<file path="src/rtl/exu_result_stage_pkg.sv">
// Shared execute-lane types: branch kinds and the writeback payload.
package srv_defs;

    localparam int XLEN = 32;

    typedef enum logic [3:0] {
        NONE, BEQ, BNE, BLT, BGE, BLTU, BGEU, JAL, JALR
    } br_type_t;

    typedef struct packed {
        logic [XLEN-1:0] res;
        logic [4:0]      rd;
        logic            we;
    } exu_out_t;

endpackage

</file>
<file path="src/rtl/exu_result_stage_skid_buffer.sv">
// Two-entry skid buffer, generic payload. in_ready comes straight from a flop,
// so downstream back-pressure never reaches the producer combinationally.
module skid_buffer #(
    parameter type T = logic [7:0]
) (
    input  logic clk,
    input  logic rst,
    input  logic flush,
    input  logic in_valid,
    output logic in_ready,
    input  T     in_data,
    output logic out_valid,
    input  logic out_ready,
    output T     out_data
);

    logic main_valid, skid_valid;
    T     main_data, skid_data;
    logic accept, drain;

    assign in_ready  = ~skid_valid;
    assign accept    = in_valid & ~skid_valid & ~flush;
    assign drain     = main_valid & out_ready;
    assign out_valid = main_valid;
    assign out_data  = main_data;

    always_ff @(posedge clk) begin
        if (rst) begin
            main_valid <= 1'b0;
            skid_valid <= 1'b0;
            main_data  <= '0;
            skid_data  <= '0;
        end else if (flush) begin
            main_valid <= 1'b0;
            skid_valid <= 1'b0;
        end else if (drain) begin
            // skid and accept are exclusive: accept needs skid empty
            if (skid_valid) begin
                main_data  <= skid_data;
                skid_valid <= 1'b0;
            end else if (accept) begin
                main_data  <= in_data;
            end else begin
                main_valid <= 1'b0;
            end
        end else if (accept) begin
            if (!main_valid) begin
                main_valid <= 1'b1;
                main_data  <= in_data;
            end else begin
                skid_valid <= 1'b1;
                skid_data  <= in_data;
            end
        end
    end

endmodule

</file>
<file path="src/rtl/exu_result_stage.sv">
// Execute-lane result stage: branch resolution, registered redirect, skid-buffered
// writeback. Define SRV_BRANCH_STATS_EN to build the saturating branch counters.
module exu_result_stage
    import srv_defs::*;
#(
    parameter int PC_W = 32
) (
    input  logic            clk,
    input  logic            rst,
    input  logic            flush,
    input  logic            in_valid,
    output logic            in_ready,
    input  logic [31:0]     alu_res,
    input  logic            alu_eq,
    input  logic            alu_lt,
    input  br_type_t        br_type,
    input  logic [PC_W-1:0] pc,
    input  logic [PC_W-1:0] br_target,
    input  logic            pred_taken,
    input  logic [4:0]      rd,
    input  logic            rd_we,
    output logic            out_valid,
    input  logic            out_ready,
    output logic [31:0]     out_res,
    output logic [4:0]      out_rd,
    output logic            out_we,
    output logic            redirect,
    output logic [PC_W-1:0] redirect_pc,
    output logic [31:0]     stat_branches,
    output logic [31:0]     stat_mispredicts
);

    logic            taken, is_jump, accept, mispredict;
    logic [PC_W-1:0] link, target;
    exu_out_t        wb_in, wb_out;

    always_comb begin
        taken = 1'b0;
        case (br_type)
            BEQ:       taken = alu_eq;
            BNE:       taken = ~alu_eq;
            BLT, BLTU: taken = alu_lt;
            BGE, BGEU: taken = ~alu_lt;
            JAL, JALR: taken = 1'b1;
            default:   taken = 1'b0;
        endcase
    end

    assign is_jump    = (br_type == JAL) || (br_type == JALR);
    assign link       = pc + PC_W'(4);
    assign target     = (br_type == JALR) ? PC_W'({alu_res[31:1], 1'b0}) : br_target;
    assign accept     = in_valid & in_ready & ~flush;
    assign mispredict = accept & (br_type != NONE) & (taken != pred_taken);

    assign wb_in.res = is_jump ? 32'(link) : alu_res;
    assign wb_in.rd  = rd;
    assign wb_in.we  = rd_we;

    skid_buffer #(.T(exu_out_t)) u_skid (
        .clk       (clk),
        .rst       (rst),
        .flush     (flush),
        .in_valid  (in_valid),
        .in_ready  (in_ready),
        .in_data   (wb_in),
        .out_valid (out_valid),
        .out_ready (out_ready),
        .out_data  (wb_out)
    );

    assign out_res = wb_out.res;
    assign out_rd  = wb_out.rd;
    assign out_we  = wb_out.we;

    // Redirect ignores writeback stalls; it fires on acceptance, not on drain.
    always_ff @(posedge clk) begin
        if (rst) begin
            redirect    <= 1'b0;
            redirect_pc <= '0;
        end else begin
            redirect <= mispredict;
            if (mispredict)
                redirect_pc <= taken ? target : link;
        end
    end

`ifdef SRV_BRANCH_STATS_EN
    logic [31:0] n_br, n_mp;

    always_ff @(posedge clk) begin
        if (rst) begin
            n_br <= '0;
            n_mp <= '0;
        end else begin
            if (accept && br_type != NONE && n_br != 32'hFFFF_FFFF)
                n_br <= n_br + 32'd1;
            if (mispredict && n_mp != 32'hFFFF_FFFF)
                n_mp <= n_mp + 32'd1;
        end
    end

    assign stat_branches    = n_br;
    assign stat_mispredicts = n_mp;
`else
    assign stat_branches    = '0;
    assign stat_mispredicts = '0;
`endif

endmodule
</file>
<file path="config.mk">
export PLATFORM = asap7
export DESIGN_NAME = exu_result_stage
export DESIGN_NICKNAME = d
export VERILOG_FILES = /design/src/rtl/exu_result_stage_pkg.sv /design/src/rtl/exu_result_stage_skid_buffer.sv /design/src/rtl/exu_result_stage.sv
export SDC_FILE = /design/constraint.sdc
export NUM_CORES = 1
export LEC_CHECK = 0
export ABC_AREA = 0
export ABC_CLOCK_PERIOD_IN_PS = 240
export BUFFER_PORTS_ARGS = -buffer_cell BUFx4_ASAP7_75t_R
export CAP_MARGIN = 10
export CORE_MARGIN = 1
export CORE_UTILIZATION = 40
export CORNER = BC
export DETAILED_ROUTE_END_ITERATION = 12
export GPL_ROUTABILITY_DRIVEN = 0
export PLACE_DENSITY = 0.62
export SKIP_CTS_REPAIR_TIMING = 1
export SYNTH_ARGS = -nofsm -noshare
export SYNTH_HDL_FRONTEND = slang
export SYNTH_SLANG_ARGS = --single-unit
export TNS_END_PERCENT = 30
</file>
<file path="constraint.sdc">
# times in ps, capacitances in fF
create_clock -name clk -period 240 [get_ports clk]
set_input_delay 36 -clock clk [delete_from_list [all_inputs] [get_ports clk]]
set_output_delay 36 -clock clk [all_outputs]
set_load 2 [all_outputs]
</file>
Word level (Yosys, flattened, before mapping)
Index checks and enable logic that the tools add are counted.

word-level totals
  flip-flop bits (word level) = 111
  bits of input ports = 114

operators by class
  add/sub/neg operators = 1
  equality and inequality tests = 12
  muxes and demuxes = 13
  bitwise operators = 10
  reduce and logical (&&, ||, !) cells = 13

operators with widths
  kind                   number
  $mux 38                5
  $mux 32                3
  $add 32x3->32 const B  1
  $eq 4x3->1 const B     4
  $eq 4x2->1 const B     2
  $reduce_and 4->1       2
  $reduce_or 2->1        4
  $ne 2x2->1 const B     3
  $and 1x1->1            5
  $not 1->1              5
  $pmux 1 s5             1
  $eq 4x1->1 const B     1
  $eq 4x4->1 const B     1
  $mux 1                 4
  $reduce_bool 2->1      2
  $reduce_bool 4->1      1
  $reduce_and 3->1       1
  $reduce_or 3->1        1
  $reduce_and 2->1       1
  $logic_or 1x1->1       1
  $ne 1x1->1             1

Logic depth before layout (Yosys ltp)
  depth after elaboration = 6
  depth in mapped cells = 9
  gate-level depth less buffers = 6

By module
From an unflattened synthesis, not the netlist that was laid out.

unflattened totals
  cells, all modules = 954
  area total of the unflattened synthesis = 114.322 sq um

modules (own cells, without submodules)
  module            times used  cells each  area an instance (sq um)  seq. area each (sq um)
  skid_buffer       1           454         60.259                    22.745
  exu_result_stage  1           500         54.063                    9.623

Worst setup path before layout
OpenSTA, ideal clock, no wires.

  path type = reg2reg
  start = register u_skid.skid_valid
  end = register u_skid.main_data (netlist bit u_skid.out_data[13])
  setup time = 10.1 ps
  arrival time = 196.8 ps
  data required time = 229.9 ps
  path slack = 33.1 ps
  stages on the path, launching flop included = 7
  buffers on the path = 2
  period minus slack after synthesis = 206.9 ps
  cell sequence = DFFHQNx1 > NAND2x1 > OA21x2 > NOR3x1 > BUFx2 > BUFx2 > OA211x2

between the ends
  cells in the longest elaborated chain, start to end = 5

RTL lines
  item                                RTL line                            source
  start: declaration                  exu_result_stage_skid_buffer.sv:17  logic main_valid, skid_valid;
  start signal: assignment            exu_result_stage_skid_buffer.sv:30  skid_valid <= 1'b0;
  start signal: assignment            exu_result_stage_skid_buffer.sv:35  skid_valid <= 1'b0;
  start signal: assignment            exu_result_stage_skid_buffer.sv:40  skid_valid <= 1'b0;
  $not 1->1                           exu_result_stage_skid_buffer.sv:22  assign accept = in_valid & ~skid_valid & ~flush;
  $and 1x1->1 (2 in a row)            exu_result_stage_skid_buffer.sv:22
  $reduce_bool 2->1 (no source line)  n/a
  $reduce_and 4->1 (no source line)   n/a
  end signal: assignment              exu_result_stage_skid_buffer.sv:39  main_data <= skid_data;
  end signal: assignment              exu_result_stage_skid_buffer.sv:42  main_data <= in_data;
  end signal: assignment              exu_result_stage_skid_buffer.sv:49  main_data <= in_data;
  end: declaration                    exu_result_stage_skid_buffer.sv:18  T main_data, skid_data;

Several ways; a longest one is shown, not always the timed one.
A chain may end at the register's enable or synchronous reset.

Worst setup path in the final report
  start = register u_skid.main_valid, in the netlist u_skid.out_valid
  end = register u_skid.main_data (netlist bit u_skid.out_data[29])

between the ends
  cells in the longest elaborated chain, start to end = 3

RTL lines
  item                                                                     RTL line                            source
  start: declaration                                                       exu_result_stage_skid_buffer.sv:17
  start signal: assignment                                                 exu_result_stage_skid_buffer.sv:29  main_valid <= 1'b0;
  start signal: assignment                                                 exu_result_stage_skid_buffer.sv:34  main_valid <= 1'b0;
  start signal: assignment                                                 exu_result_stage_skid_buffer.sv:44  main_valid <= 1'b0;
  $and 1x1->1                                                              exu_result_stage_skid_buffer.sv:23  assign drain = main_valid & out_ready;
  $ne 2x2->1 (no source line) / $reduce_bool 2->1 (equally long branches)  n/a
  $reduce_and 4->1 (no source line)                                        n/a

Several ways; a longest one is shown, not always the timed one.

==> flow_metrics.py <==
metrics = {
    "worst_setup_path": {
        "slowest_delay_ps": 52,
        "reg2reg_depth": 7,
        "worst_setup_path_start_kind": "register",
        "worst-path-stages": 7,
        "cp-end-kind": "register",
        "cp_cell_sequence": "INVx1, NAND2x1, OR2x2, BUFx6f, OA21x2, OAI21x1, AOI221x1",
        "path_buf_inv": 2,
        "crit_fanout": 45,
        "critPathTopFamily": "flip-flops",
        "path_class": "reg -> reg",
        "cp.arrival_ps": 243,
        "slowest_stage": "DFFHQNx1",
        "required_ps": 280,
    },
    "sta": {
        "rsz0062_at_grt": "no",
        "worst_pin_slew_ps": 95.5,
        "min_period_over_period": 0.848,
        "fmax_mhz": 4910,
        "fin_hold_ws_ps": 5.51,
        "fin_crit_ps": 204,
        "hold_viol_final": 0,
        "max-slew-margin-rel": 0.702,
        "setup_viol": 0,
        "maxSlewViolCount": 0,
        "final.setup.tns_ps": 0,
        "skew_ps": 4.41,
    },
    "grt": {
        "grt_pass1_vias": 8096,
        "grt_first_pass_wirelength_mm": 4.42,
        "grt_usage": 0.101,
        "grt_start_max_net_pins": 46,
        "gr-total-overflow": 0,
    },
    "floorplanning": {
        "die-area_um2": 349,
        "core_um2": 274,
        "dieWidth_um": 18.7,
        "die_h_um": 18.7,
        "initial_core_util": 0.406,
        "pin_count": 251,
        "rows": 61,
    },
    "logic_synthesis": {
        "avgSynthCellArea_um2": 0.123,
        "ys_warn_count": 1,
        "synthArstFlopShare": 0,
        "synth-main-ff-cell": "DFFHQNx1",
        "synthCells": 902,
        "ys_ff_latch": 111,
        "yosysSeqAreaShare": 0.291,
        "yosysUniqueCellTypes": 47,
        "syn_area_um2": 111,
    },
    "clocking": {
        "cts_htree_levels": 3,
        "clock_latency_ps": 53,
        "clockBufferDepth": 2,
        "clock-sinks": 111,
        "clockRootBuffer": "BUFx4",
        "path_clk_slew_ps": 30,
        "cts_tree": "built",
        "cts_buffers": 9,
    },
    "placed_design": {
        "dp.cells": 1173,
        "dpl.hpwl_mm": 2.34,
        "io_buffers": 186,
    },
    "detailed_routing": {
        "vias": 8924,
        "wire_per_inst_um": 2.50,
        "wl_m4_um": 307,
        "drtIter0Drc": 235,
        "route.m3.wl_mm": 1.31,
        "wirelength_mm": 2.98,
        "drc": 0,
        "via_per_inst": 7.50,
        "ant_nets": 0,
        "drt_first_pass_iters": 5,
        "routedLengthm2_mm": 1.19,
    },
    "power": {
        "power_per_cell_area_nw_per_um2": 13100,
        "power.leakage_nw": 83.8,
        "peakVddDrop_v": 0.00560,
        "total_power_mw": 1.73,
    },
    "cells_and_area": {
        "final_util": 0.483,
        "nets": 1177,
        "area_growth_pct": 19.0,
        "final_common_cell": "BUFx4",
        "instances_no_fill": 1190,
        "diodes": 0,
        "most-common-layout-cells": "BUFx4, DFFHQNx1, INVx1",
        "layout-drive-gt1-share": 0.434,
    },
    "hold_path": {
        "hold_depth": 2,
        "hold_path.class": "in -> reg",
    },
    "run_status": {
        "outcome": "finished, final reports clean",
    },
    "run": {
        "maxCapViolCount": 0,
    },
}
flip-flops by register name, indices dropped and copies added (netlist names):
register / cells
u_skid.out_data: 38
redirect: 1
redirect_pc: 32
u_skid.skid_valid: 1
u_skid.skid_data: 38
u_skid.out_valid: 1
path summary, 6_finish.rpt:
path	to	start	slack, ps
max	u_skid.out_data[29]	u_skid.out_valid	36
min	u_skid.skid_data[4]	rd[3]	6
max reg2reg	u_skid.out_data[29]	u_skid.out_valid	36
min reg2reg	u_skid.out_data[9]	u_skid.out_data[9]	42
per-stage QoR:
| stage | cell area [um^2] | setup slack [ps] |
|---|---|---|
| 2_1_floorplan | 114 | 33.1 |
| 3_3_place_gp | 129 | 8.43 |
| 3_5_place_dp | 129 | 7.29 |
| 4_1_cts | 132 | 42.6 |
| 5_1_grt | 132 | 32.9 |
| 6_report | 132 | 36.4 |
area by class of cell:
class | count | area [um^2]
Clock buffer | 10 | 1.36
Clock inverter | 6 | 1.44
Fill cell | 1443 | 142
Inverter | 96 | 4.23
Multi-Input combinational cell | 555 | 63.3
Sequential cell | 111 | 32.4
Tap cell | 122 | 3.56
Tie cell | 64 | 2.80
Timing Repair Buffer | 226 | 23.2
per-layer routing:
metal / vias up / global-route usage / part of all wire
M4: 167 / 0.0325 / 0.10
M6: 0 / 0 / 0
M1: 3371 / - / -
M5: 0 / 0.0348 / 0.055
M2: 4745 / 0.249 / 0.40
M7: - / 0 / 0
M3: 641 / 0.182 / 0.44
synthesized netlist by cell type, types with 9 or more instances:
cell type / instances / area, um^2
AND4x1: 15 / 1.53
AO221x1: 25 / 3.65
AND4x2: 9 / 1.05
DFFHQNx1: 111 / 32.4
OA211x2: 70 / 8.16
OR2x2: 14 / 1.22
BUFx2: 114 / 8.31
NAND2x1: 60 / 5.25
OAI21x1: 43 / 5.02
NOR2x1: 15 / 1.31
AOI221x1: 9 / 1.84
AOI21x1: 9 / 1.05
OAI22x1: 11 / 1.60
BUFx3: 11 / 0.962
AO21x1: 36 / 3.15
AOI211x1: 21 / 3.67
OA21x2: 63 / 6.43
AND3x1: 52 / 4.55
AND2x2: 20 / 1.75
OR3x1: 17 / 1.49
XOR2x2: 12 / 1.92
INVx1: 94 / 4.11
XNOR2x2: 9 / 1.44
where the power goes:
group / internal [mW] / switching (mW) / total (mW) / leakage, nW
clock network: 0.181 / 0.297 / 0.479 / 1.92
registers: 0.740 / 0.0175 / 0.758 / 18.1
logic: 0.251 / 0.243 / 0.494 / 63.7
kinds of logic (layout without fill, tap and decap cells):
| kind of cell | after synthesis | count (layout) | synth area share |
|---|---|---|---|
| fa+ha+maj | 1 | 1 | 0.00118 |
| xor+xnor | 27 | 27 | 0.0397 |
| other cells | 1 | 64 | 0.000393 |
| flops | 111 | 111 | 0.291 |
| compound gates | 298 | 298 | 0.328 |
| simple gates | 229 | 229 | 0.201 |
| buf+inv | 235 | 338 | 0.139 |
No activity file was read; power rests on OpenSTA's default activity.
